**src/rtl/fifo_pkg.sv**
```systemverilog
// Shared defaults and types for the synchronous byte FIFO.
// The modules take their parameter defaults from here; the typedefs match those defaults.
package fifo_pkg;
    localparam int DEF_DATA_W = 8;
    localparam int DEF_DEPTH  = 16;
    localparam int DEF_ADDR_W = $clog2(DEF_DEPTH);

    typedef logic [DEF_DATA_W-1:0] data_t;
    typedef logic [DEF_ADDR_W:0]   ptr_t;
endpackage

```
**src/rtl/sync_fifo_core_mem.sv**
```systemverilog
// Simple dual-port register array with a registered read port.
// The array itself has no reset; only the read register is cleared.
module fifo_mem
    import fifo_pkg::*;
#(
    parameter int DATA_W = DEF_DATA_W,
    parameter int DEPTH  = DEF_DEPTH,
    parameter int ADDR_W = $clog2(DEPTH)
) (
    input  logic              clk,
    input  logic              reset,
    input  logic              we,
    input  logic [ADDR_W-1:0] waddr,
    input  logic [DATA_W-1:0] wdata,
    input  logic              re,
    input  logic [ADDR_W-1:0] raddr,
    output logic [DATA_W-1:0] rdata
);

    logic [DATA_W-1:0] mem [DEPTH];

    always_ff @(posedge clk) begin
        if (we) mem[waddr] <= wdata;
    end

    // Read data holds its value between accepted reads.
    always_ff @(posedge clk or negedge reset) begin
        if (!reset)  rdata <= '0;
        else if (re) rdata <= mem[raddr];
    end

endmodule

```
**src/rtl/sync_fifo_core.sv**
```systemverilog
// Synchronous FIFO control: pointers, occupancy count, full/empty flags and
// sticky overflow/underflow errors around a registered-read storage array.
module sync_fifo_core
    import fifo_pkg::*;
#(
    parameter int DATA_W = DEF_DATA_W,
    parameter int DEPTH  = DEF_DEPTH,
    localparam int ADDR_W = $clog2(DEPTH)
) (
    input  logic              clk,
    input  logic              reset,
    input  logic [DATA_W-1:0] data_in,
    input  logic              write_enb,
    input  logic              read,
    output logic [DATA_W-1:0] data_out,
    output logic              full,
    output logic              empty,
    output logic [ADDR_W:0]   count,
    output logic              overflow,
    output logic              underflow,
    input  logic              clr_err
);

    localparam logic [ADDR_W:0] PTR_ONE  = (ADDR_W+1)'(1);
    localparam logic [ADDR_W:0] FULL_CNT = (ADDR_W+1)'(DEPTH);

    logic [ADDR_W:0] wr_ptr;
    logic [ADDR_W:0] rd_ptr;
    logic [ADDR_W:0] count_next;
    logic            wr_acc;
    logic            rd_acc;

    // Accept decisions use the flags registered before this edge.
    always_comb begin
        wr_acc     = write_enb & ~full;
        rd_acc     = read & ~empty;
        count_next = count + {{ADDR_W{1'b0}}, wr_acc} - {{ADDR_W{1'b0}}, rd_acc};
    end

    always_ff @(posedge clk or negedge reset) begin
        if (!reset) begin
            wr_ptr <= '0;
            rd_ptr <= '0;
            count  <= '0;
            full   <= 1'b0;
            empty  <= 1'b1;
        end else begin
            if (wr_acc) wr_ptr <= wr_ptr + PTR_ONE;
            if (rd_acc) rd_ptr <= rd_ptr + PTR_ONE;
            count <= count_next;
            full  <= (count_next == FULL_CNT);
            empty <= (count_next == '0);
        end
    end

    // clr_err wins over any error event on the same edge.
    always_ff @(posedge clk or negedge reset) begin
        if (!reset) begin
            overflow  <= 1'b0;
            underflow <= 1'b0;
        end else if (clr_err) begin
            overflow  <= 1'b0;
            underflow <= 1'b0;
        end else begin
            overflow  <= overflow  | (write_enb & full);
            underflow <= underflow | (read & empty);
        end
    end

    fifo_mem #(
        .DATA_W (DATA_W),
        .DEPTH  (DEPTH),
        .ADDR_W (ADDR_W)
    ) u_mem (
        .clk   (clk),
        .reset (reset),
        .we    (wr_acc),
        .waddr (wr_ptr[ADDR_W-1:0]),
        .wdata (data_in),
        .re    (rd_acc),
        .raddr (rd_ptr[ADDR_W-1:0]),
        .rdata (data_out)
    );

    // The count-based flags must agree with the wrap-bit pointer comparison.
    logic ptr_full;
    logic ptr_empty;
    logic [ADDR_W:0] ptr_diff;

    always_comb begin
        ptr_full  = (wr_ptr[ADDR_W-1:0] == rd_ptr[ADDR_W-1:0]) && (wr_ptr[ADDR_W] != rd_ptr[ADDR_W]);
        ptr_empty = (wr_ptr == rd_ptr);
        ptr_diff  = wr_ptr - rd_ptr;
    end

    a_flags_agree: assert property (@(posedge clk) disable iff (!reset)
        (full == ptr_full) && (empty == ptr_empty) && (count == ptr_diff));

endmodule
```
**config.mk**
```make
export PLATFORM = ihp-sg13g2
export DESIGN_NAME = sync_fifo_core
export DESIGN_NICKNAME = d
export VERILOG_FILES = /design/src/rtl/fifo_pkg.sv /design/src/rtl/sync_fifo_core_mem.sv /design/src/rtl/sync_fifo_core.sv
export SDC_FILE = /design/constraint.sdc
export NUM_CORES = 1
export LEC_CHECK = 0
export ABC_CLOCK_PERIOD_IN_PS = 1850
export BUFFER_PORTS_ARGS = -buffer_cell sg13g2_buf_2
export CELL_PAD_IN_SITES_DETAIL_PLACEMENT = 2
export CELL_PAD_IN_SITES_GLOBAL_PLACEMENT = 2
export CORE_AREA = 25 25 188 191
export DETAILED_ROUTE_END_ITERATION = 12
export DIE_AREA = 0 0 213 216
export PLACE_DENSITY_LB_ADDON = 0.3
export REMOVE_ABC_BUFFERS = 1
export SYNTH_ARGS = -nofsm -noshare
export SYNTH_HDL_FRONTEND = slang
export SYNTH_SLANG_ARGS = --single-unit
```
**constraint.sdc**
```tcl
create_clock -name clk -period 1.85 [get_ports clk]
set_input_delay 0.0925 -clock clk [delete_from_list [all_inputs] [get_ports clk]]
set_output_delay 0.0925 -clock clk [all_outputs]
set_load 0.03 [all_outputs]
```
== Word level (Yosys, flattened, before mapping) ==
Memories as Yosys holds them, arrays and structs flattened. A register that Yosys moved wholly into a read port is not among the register bits.
Cells that the tools add are included.
Word-level totals
  memory bits (writable): 128
  output and inout port bits: 17
  register bits: 19
  memories kept: 1
  word-level logic and storage cells: 27
Cells by class
  bitwise logic cells: 8
  equality and inequality tests: 1
  reduce and logical (&&, ||, !) cells: 2
  add/sub/neg operators: 4
  mux-type cells: 4
Memories
  u_mem.mem: depth 16, width 8, read ports 1, clocked after memory_dff 1, wr ports 1, line sync_fifo_core_mem.sv:20  | logic [DATA_W-1:0] mem [DEPTH];
Operators with widths (number)
  $add 5x1->5 const B: 2
  $add 5x1->5: 1
  $eq 5x5->1 const B: 1
  $logic_not 5->1: 1
  $sub 5x1->5: 1
  $and 1x1->1: 4
  $mux 1: 4
  $not 1->1: 2
  $or 1x1->1: 2
  $logic_not 1->1: 1

== Logic depth before layout (Yosys ltp) ==
Gate-level depths: netlist (run 1).
  word-level depth: 5
  gate-level depth with buffers: 7
  mapped depth without buffers: 6

== By module ==
A second synthesis (run 1) with hierarchy kept.
Unflattened totals
  cell total of the unflattened synthesis: 513
  area, all modules: 13219.5 µm²
By module, submodules not included
  fifo_mem: cells each 443, area an instance 11786.2 µm², times used 1
  sync_fifo_core: cells each 70, area an instance 1433.3 µm², times used 1

== Worst setup path before layout (run 1) ==
Ideal clock, no wire load.
  path kind: flip-flop to flip-flop
  start point: register full
  end point: memory u_mem.mem[7][7] (netlist bit)
  path buffers: 3
  slack: 780 ps
  data arrival time: 948 ps
  required time: 1728 ps
  clock period less this slack: 1070 ps
  cell stages (with the launch flop): 8
  cell sequence: dfrbpq_1 -> nor2b_2 -> buf_8 -> nand3_1 -> buf_4 -> nor2_1 -> buf_4 -> mux2_1
Between the ends
  cells in the longest elaborated chain, start to end: 4
RTL lines
  start: declaration: line sync_fifo_core.sv:16  | output logic full,
  start signal: assignment: line sync_fifo_core.sv:51  | full <= (count_next == FULL_CNT);
  $not 1->1: line sync_fifo_core.sv:35  | wr_acc = write_enb & ~full;
  $and 1x1->1: line sync_fifo_core.sv:35
  $mux 1: line sync_fifo_core_mem.sv:23  | if (we) mem[waddr] <= wdata;
  $mux 1 (not written as such): line sync_fifo_core_mem.sv:23
  end: declaration: line sync_fifo_core_mem.sv:20
No other way between the ends.

== Final worst setup path (run 1) ==
  start point: register full
  end point: memory u_mem.mem[1][0] (netlist bit)
The elaborated chain is that of the path after synthesis.

==> metrics.txt, run 1 <==
status finished, violations left; violated checks fanout limit; critical path startpoint category flop; Slew headroom 0.757; pwr/cell area 926 nW/um2; Unique masters post-synth 30; net count of the finished layout 762; Main synth FF type dfrbpq_1; Flop pwr share 0.501; Longest Clk Path Bufs 3; final worst path period share 0.857; synthesis-stage register bit count 153; initial antenna violation count 0; Hold Slack 0.106 ns; die width 213 um; post-synthesis sequential area ratio 0.575; routed len/inst 35.8 um; Rows 43; vias in the first global route 5236; xor-xnor portion of the synthesized cell area 0.0134; CTS clk-pin slew, worst paths 0.02 ns; Setup Fix Bufs, Post-CTS 0; Compound-Gate Fraction of Synth Area 0.0241; VDD IR max 14700 uV; DP HPWL 18500 um; Clock Latency Late Sink 0.38 ns; CTS H-tree depth 5; WL Metal4 361 um; Net Switching 0.00339 W; Initial Util 0.494; Setup violations, final 0; clock buffer count from CTS 49; drc violations 0; setup TNS 0 ns; Routed Metal3 length 11000 um; hold_buf cts 10; PortBufs 29; CTS Sinks 153; Hold WC Path Type in2reg; cell-internal power 0.0112 W; Hold Fails Final Rpt 0; tap cell count 0; area of the multi-input gates 4880 um2; arrival time worst endpoint 1.83 ns; total number of vias 4648; Sw Ratio 0.233; RePlAce Congestion 0.476; DRT iter0 DRCs 233; max-slew violation count 0; Clock power frac 0.256; DR pass1 iterations 4; P&R area growth vs syn 20.8%; PostCTS Resize Cnt 0; worst-path maximum fanout 8; max-fanout violation count 1; synthesized cell area 13000 um2; GRT Resource Usage Total 0.0794; global-route wire length before repair 41100 um; ant diodes 0; wl on Metal2 15600 um; most common cell after layout, fill and taps aside dfrbpq_1; Synth Instances 528; Critical Path RT 2.10 ns; Ports 30; Avg Inst Size Synth 24.7 um2; Warnings, synthesis 1; Reg area 7500 um2; post-route clock skew 0.00644 ns; P_leak 773 nW; antenna-violating nets left 0; final wirelength 27000 um; WS Path Type reg2reg; Slew @ Worst Pin 0.610 ns; vias per cell 6.16; Die Y 216 um; largest family of logic cells by synthesized area multiplexers; clk root buf buf_8; CP Capture Type flop; share of cells above drive strength 1 0.117; FILL cells 1380; simple-gate portion of the synthesized area 0.0681; fin crit period 1.59 ns; grt ovf 0; multiplexer share of the synthesized area 0.269; fmax 0.631 GHz; area of the core 26400 um2; most frequent cells in the layout dfrbpq_1, mux2_1, tiehi; max-cap violations 0; RSZ-0062 raised after global routing no; CTS tree built; DIE AREA 46000 um2; combinational fraction of design power 0.243; largest net degree at the start of global routing 17
[per-stage QoR]
stage	util	power (W)	cells	setup WS, ns	instance area, um2
after floorplan	-	0.00975	599	0.140	13300
after global placement	0.533	0.0106	688	0.401	14000
after detailed placement	0.533	0.0108	688	0.309	14000
after CTS	0.597	0.0146	754	0.295	15700
after global routing	0.597	0.0151	754	0.147	15700
final	0.597	0.0146	754	0.265	15700
[kinds of logic (layout without fill, tap and decap cells)]
logic type                after synthesis  count (layout)
muxes                                 169             169
other                                   1             128
AOI/OAI and AO/OA                      33              33
buffers and inverters                  61             160
DFF                                   153             153
and+or+nand+nor                        99              99
xor gates and xnor gates               12              12
[cell usage after synthesis, drive strengths merged, types with 5 or more instances]
master | n | area, um2
dfrbpq | 153 | 7500
mux2 | 147 | 2670
buf | 56 | 621
nor2 | 25 | 181
mux4 | 22 | 838
nand2b | 16 | 145
o21ai | 16 | 145
nand2 | 11 | 83.5
nor3 | 10 | 90.7
nor4 | 10 | 120
a21oi | 9 | 81.6
a22oi | 8 | 86.8
and2 | 8 | 72.6
nand3 | 8 | 72.6
xnor2 | 8 | 116
inv | 5 | 29.0
[critical path: stages, from the launching register on]
cell and delay [ns]:
dfrbpq_1 0.20, nor2b_2 0.13, nand3b_1 0.28, nor2b_1 0.57, mux2_1 0.28
[flip-flops by register name, indices dropped and copies added (netlist names)]
name         cells
u_mem.mem      128
overflow         1
wr_ptr           4
u_mem.rdata      8
count            5
full             1
underflow        1
empty            1
rd_ptr           4
[routing by layer]
metal,share of wire,vias to the layer above,GRT usage
Metal1,-,2340,-
Metal2,0.58,2262,0.207
Metal5,0,-,0
Metal4,0.013,0,0.00103
Metal3,0.41,46,0.119
[power groups by stage]
stage	sequential [W]	clock (W)	combinational, W
2_1_floorplan	0.00736	0	0.00238
3_3_place_gp	0.00722	0	0.00334
3_5_place_dp	0.00731	0	0.00344
4_1_cts	0.00731	0.00376	0.00354
5_1_grt	0.00743	0.00392	0.00380
6_report	0.00731	0.00373	0.00354
[final timing paths]
path | from | to | slack [ns] | cells after the start
min | read | rd_ptr[1] | 0.11 | 4
min in group asynchronous | reset | wr_ptr[2] | 0.32 | 2
max | full | u_mem.mem[1][0] | 0.26 | 4
min reg2reg | overflow | overflow | 0.29 | 2
max reg2reg | full | u_mem.mem[1][0] | 0.26 | 4
max in group asynchronous | reset | u_mem.rdata[6] | 1.18 | 3
[cell type report]
cell class / instances / area share
multi-input cells: 313 / 0.310
flip-flops and latches: 153 / 0.476
clock inverters: 7 / 0.00242
clock buffers: 49 / 0.0955
repair buffers: 99 / 0.0554
inverters: 5 / 0.00184
tie cells: 128 / 0.0590
Note: power is estimated with default switching activity, not from simulation.
==> run 2: changes to the inputs <==
CORE_AREA = 25 25 190 193   (was 25 25 188 191)
DIE_AREA = 0 0 215 218   (was 0 0 213 216)
==> metrics.txt, run 2 (same netlist as run 1, synthesis figures left out) <==
vias in the first global route 5195 (-0.78%); Die Y 218 um (+0.93%); PostCTS Resize Cnt 0 (unchanged); Layout Cells excl Fill 747 (-0.93%); CTS clk-pin slew, worst paths 0.02 ns (about the same); Hold WC Path Type in2reg; RSZ-0062 raised after global routing no; Clock Latency Late Sink 0.37 ns (about the same); DR pass1 iterations 4 (unchanged); pre-CTS WS 0.407 ns (+0.0981 ns); Ports 30 (unchanged); worst-path maximum fanout 8 (unchanged); fin crit period 1.47 ns (-0.119 ns); max-slew violation count 0 (unchanged); P_leak 834 nW (+7.9%); max-cap violations 0 (unchanged); GRT Resource Usage Total 0.0774 (-0.00209); Hold Fails Final Rpt 0 (unchanged); Worst R2R End u_mem.rdata[2]; total number of vias 4562 (-1.9%); grt ovf 0 (unchanged); violated checks fanout limit; setup TNS 0 ns (unchanged); placed insts 683 (-0.73%); share of cells above drive strength 1 0.116 (-0.000245); Critical Path RT 2.09 ns (about the same); critical path startpoint category flop; largest net degree at the start of global routing 17 (unchanged); Slew headroom 0.823 (+0.0666); max-fanout violation count 1 (unchanged); net count of the finished layout 755 (-0.92%); final wirelength 26600 um (-1.3%); Initial Util 0.477 (-0.0169); Top reg by flops u_mem.mem; die width 215 um (+0.94%); most frequent cells in the layout dfrbpq_1, mux2_1, tiehi; pwr/cell area 929 nW/um2 (+0.35%); WS Path Type reg2reg; fmax 0.682 GHz (+8.1%); P&R area growth vs syn 20.4%; setup slack, reg-to-reg 0.38 ns (+0.12 ns); vias per cell 6.11 (-0.93%); Routed Metal3 length 11100 um (+0.74%); WL Metal4 188 um (-48%); Overall Power 0.0146 W (about the same); worst min-delay path startpoint write_enb; CP Capture Type flop; DIE AREA 46900 um2 (+1.9%); final worst path period share 0.793 (-0.0644); clock buffer count from CTS 49 (unchanged); drc violations 0 (unchanged); PortBufs 29 (unchanged); Hold Slack 0.0453 ns (-0.0608 ns); Rows 44 (+2.3%); global-route wire length before repair 40700 um (-0.83%); status finished, violations left; ant diodes 0 (unchanged); Hold Path End wr_ptr[1]; Largest register FFs 128 (unchanged); routed len/inst 35.6 um (-0.42%); CTS tree built; post-route clock skew 0.0104 ns (+0.00401 ns); hold_buf cts 8 (-2); RePlAce Congestion 0.503 (+5.5%); CTS H-tree depth 5 (unchanged); Longest Clk Path Bufs 3 (unchanged); area of the core 27300 um2 (+3.5%); Setup Fix Bufs, Post-CTS 0 (unchanged); RR Startpoint rd_ptr[1]; wl on Metal2 15300 um (-1.8%); Hold Path Depth 4 (unchanged); Slew @ Worst Pin 0.444 ns (-0.167 ns); setup ws final 0.384 ns (+0.119 ns); DRT iter0 DRCs 192 (-18%); biggest regs u_mem.mem x128, u_mem.rdata x8, count x5; arrival time worst endpoint 1.70 ns (-0.13 ns); CTS Sinks 153 (unchanged); VDD IR max 7300 uV (-50%); antenna-violating nets left 0 (unchanged); initial antenna violation count 0 (unchanged); most common cell after layout, fill and taps aside dfrbpq_1; Setup violations, final 0 (unchanged); R2R cell count 6 (+2); tap cell count 0 (unchanged); clk root buf buf_8; DP HPWL 18900 um (+2.0%)
-- run 2: changes by cell type in the layout (fill, tap and decap cells not counted), sizes merged --
cell	before	now
dlygate4sd3	10	8
buf	138	133
-- run 2: worst max path at each step --
| stage | startpoint | endpoint | slack (ns) | cells past startpoint |
|---|---|---|---|---|
| 2_1_floorplan | rd_ptr[0] | u_mem.rdata[7] | 0.14 | 4 |
| 3_3_place_gp | write_enb | u_mem.mem[11][3] | 0.47 | 6 |
| 3_5_place_dp | wr_ptr[1] | u_mem.mem[11][1] | 0.41 | 4 |
| 4_1_cts | full | u_mem.mem[11][4] | 0.36 | 5 |
| 5_1_grt | full | u_mem.mem[11][4] | 0.27 | 5 |
| 6_report | rd_ptr[1] | u_mem.rdata[2] | 0.38 | 6 |
-- run 2: layer usage --
layer | global-route usage | share of wire
Metal2 | 0.199 | 0.58
Metal3 | 0.118 | 0.42
Metal4 | 0.00102 | 0.0071
Metal5 | 0 | 0.00019
-- run 2: layout make-up --
| class | instances | area, um2 |
|---|---|---|
| sequential | 153 | 7500 |
| inverter | 5 | 29.0 |
| tie | 128 | 929 |
| clock inverter | 7 | 38.1 |
| clock buffer | 49 | 1500 |
| fill | 1452 | 11600 |
| timing repair buffer | 92 | 816 |
| multi-input combinational | 313 | 4880 |
-- run 2: power by group --
| group | switching, W | internal, W |
|---|---|---|
| logic | 0.00155 | 0.00199 |
| clock network | 0.00116 | 0.00257 |
| registers | 0.000688 | 0.00661 |
-- run 2: critical path, stage by stage (launching register included) --
cell,delay [ns]
dfrbpq_1,0.33
buf_1,0.28
buf_2,0.23
mux4_1,0.17
nand2b_1,0.09
a22oi_1,0.15
o21ai_1,0.09
-- run 2: through the flow --
step,instance area (um2),utilization
global route,15700,0.575
detailed placement,14000,0.513
floorplan,13300,-
finish,15700,0.575
global placement,14000,0.513
CTS,15700,0.575
==> run 3: changes to the inputs <==
ABC_AREA = 1   (was not set)
ABC_CLOCK_PERIOD_IN_PS = 1300   (was 1850)
CORE_AREA = 25 25 214 217   (was 25 25 190 193)
DIE_AREA = 0 0 239 242   (was 0 0 215 218)
clock period = 1.3 ns   (was 1.85 ns; I/O delays follow)
==> metrics.txt, run 3 <==
drc violations 0 (unchanged); GRT Resource Usage Total 0.0684 (-0.00895); Top reg by flops u_mem.mem; DRT iter0 DRCs 227 (+18%); most frequent cells in the layout nand2_1, dfrbpq_1, o21ai_1; Layout Cells excl Fill 1071 (+43%); WS Path Type reg2reg; final worst path period share 0.926 (+0.133); CP Capture Type flop; clock buffer count from CTS 49 (unchanged); vias per cell 5.57 (-8.7%); clk root buf buf_8; critical path cell sequence inv_2 -> buf_2 -> buf_1 -> nand3_1 -> nand3_1 -> nand3_1 -> a21oi_1; WL Metal4 148 um (-21%); Longest Clk Path Bufs 3 (unchanged); Routed Metal3 length 12500 um (+13%); final wirelength 29700 um (+12%); pwr/cell area 1270 nW/um2 (+37%); biggest regs u_mem.mem x128, u_mem.rdata x8, count x5; most frequent cell on the critical path nand3_1; ant diodes 0 (unchanged); post-route clock skew 0.00439 ns (-0.00606 ns); Die Y 242 um (+11%); Slew headroom 0.897 (+0.0741); arrival time worst endpoint 1.45 ns (-0.25 ns); Slowest cell on crit path buf_1; CTS tree built; global-route wire length before repair 45700 um (+12%); max-slew violation count 0 (unchanged); antenna-violating nets left 0 (unchanged); die width 239 um (+11%); Hold WC Path Type in2reg; largest net degree at the start of global routing 17 (unchanged); Clock Latency Late Sink 0.37 ns (about the same); Main synth FF type dfrbpq_1; fin crit period 1.20 ns (-0.263 ns); Ports 30 (unchanged); Largest register FFs 128 (unchanged); top-count cell post-synth nand2_1; total number of vias 5969 (+31%); critical path startpoint category flop; Hold Fails Final Rpt 0 (unchanged); CTS Sinks 153 (unchanged); worst-path maximum fanout 8 (unchanged); most common cell after layout, fill and taps aside nand2_1; CTS clk-pin slew, worst paths 0.02 ns (about the same); Yosys top cell area share 0.574 (-0.00144); CTS H-tree depth 5 (unchanged); status finished, violations left; violated checks fanout limit; wl on Metal2 17100 um (+11%); DR pass1 iterations 4 (unchanged); Rows 50 (+14%); pre-CTS WS 0.0284 ns (-0.379 ns); Setup violations, final 0 (unchanged); max-cap violations 0 (unchanged); grt ovf 0 (unchanged); Overall Power 0.0208 W (+43%); post-synthesis sequential area ratio 0.574 (-0.00144); area leader, netlist dfrbpq_1; tap cell count 0 (unchanged); max-fanout violation count 1 (unchanged); Critical Path RT 1.54 ns (-0.55 ns); Unique masters post-synth 23 (-23%); fmax 0.831 GHz (+22%); VDD IR max 41500 uV (+470%); P_leak 1270 nW (+52%); Slew @ Worst Pin 0.258 ns (-0.186 ns); Warnings, synthesis 1 (unchanged); routed len/inst 27.8 um (-22%); Initial Util 0.367 (-0.110); Avg Inst Size Synth 16.3 um2 (-34%); max incr delay on CP 0.23 ns (-0.10 ns); Synth Instances 803 (+52%); net count of the finished layout 1079 (+43%); DP HPWL 21900 um (+16%); placed insts 998 (+46%); vias in the first global route 6591 (+27%); PortBufs 29 (unchanged); Area contributors post-synth dfrbpq_1, nand2_1, o21ai_1; Synth top cells by count nand2_1, dfrbpq_1, o21ai_1, nand3_1, nand2b_1; synthesized cell area 13100 um2 (+0.25%); share of cells above drive strength 1 0.124 (+0.00772); setup ws final 0.0965 ns (-0.287 ns); RePlAce Congestion 0.447 (-11%); area of the core 35600 um2 (+30%); FILL cells 2325 (+60%); P&R area growth vs syn 25.6%; DIE AREA 57800 um2 (+23%); initial antenna violation count 0 (unchanged); synthesis-stage register bit count 153 (unchanged)
-- run 3: changes by cell type in the layout (fill, tap and decap cells not counted), moves of 31 or more --
cell | before | now
nand2_1 | 10 | 175
o21ai_1 | 16 | 130
mux2_1 | 147 | 0
nand2b_1 | 16 | 59
a21oi_1 | 9 | 40
nand3_1 | 8 | 88
-- run 3: cell type report --
class	count	area, um2	area share
clock buffer	49	1500	0.0917
clock inverter	7	38.1	0.00232
timing repair buffer	140	1370	0.0834
tie	128	929	0.0566
sequential	153	7500	0.457
inverter	27	163	0.00995
multi-input combinational	567	4910	0.299
-- run 3: path summary, 6_finish.rpt --
| path | from | cells after the start | slack [ns] | to |
|---|---|---|---|---|
| max | rd_ptr[1] | 7 | 0.1 | u_mem.rdata[2] |
| min | data_in[0] | 3 | 0.001 | u_mem.mem[15][0] |
| max reg2reg | rd_ptr[1] | 7 | 0.1 | u_mem.rdata[2] |
| min reg2reg | u_mem.mem[5][3] | 2 | 0.28 | u_mem.mem[5][3] |
| max in group asynchronous | reset | 3 | 0.65 | rd_ptr[3] |
| min in group asynchronous | reset | 2 | 0.31 | overflow |
-- run 3: cell families (layout without fill, tap and decap cells) --
family | Yosys count | count (layout) | share of synthesized area
buffers and inverters | 82 | 223 | 0.0507
other | 1 | 128 | 0.000555
AO/OA/AOI/OAI | 177 | 177 | 0.124
flip-flops | 153 | 153 | 0.574
XOR/XNOR | 10 | 10 | 0.0111
AND/OR/NAND/NOR | 380 | 380 | 0.240
-- run 3: worst max-delay path, delay by kind of cell, from the launching register on --
family | cells | cell delay, ns
buffers and inverters | 3 | 0.42
AND/OR/NAND/NOR | 3 | 0.35
flip-flops | 1 | 0.19
AO/OA/AOI/OAI | 1 | 0.11
-- run 3: metrics by stage --
stage	utilization	setup TNS, ns	hold WS (ns)	cell area (um2)
finish	0.461	0	0.00108	16400
detailed placement	0.411	0	0.194	14600
floorplan	-	-2.38	0.121	13500
CTS	0.459	0	0.00385	16300
global route	0.461	-0.0113	0.00939	16400
global placement	0.411	0	0.192	14600
-- run 3: timing repair --
item / in CTS / in global routing
setup endpoints to repair: 3 / 28
hold buffers: 10 / 0
pin swaps: 1 / 4
hold endpoints to repair: 23 / 0
setup buffers: 1 / 6
resized for setup: 0 / 8
-- run 3: metal layers --
metal | up-vias | GRT usage | part of all wire
Metal2 | 2761 | 0.177 | 0.57
Metal1 | 3177 | - | -
Metal4 | 0 | 0 | 0.0050
Metal3 | 31 | 0.105 | 0.42
Metal5 | - | 0 | 0
-- run 3: power breakdown --
| part | internal [W] | total [W] | switching [W] |
|---|---|---|---|
| Clock | 0.00366 | 0.00531 | 0.00164 |
| Combinational | 0.00221 | 0.00546 | 0.00325 |
| Sequential | 0.00928 | 0.0101 | 0.000798 |
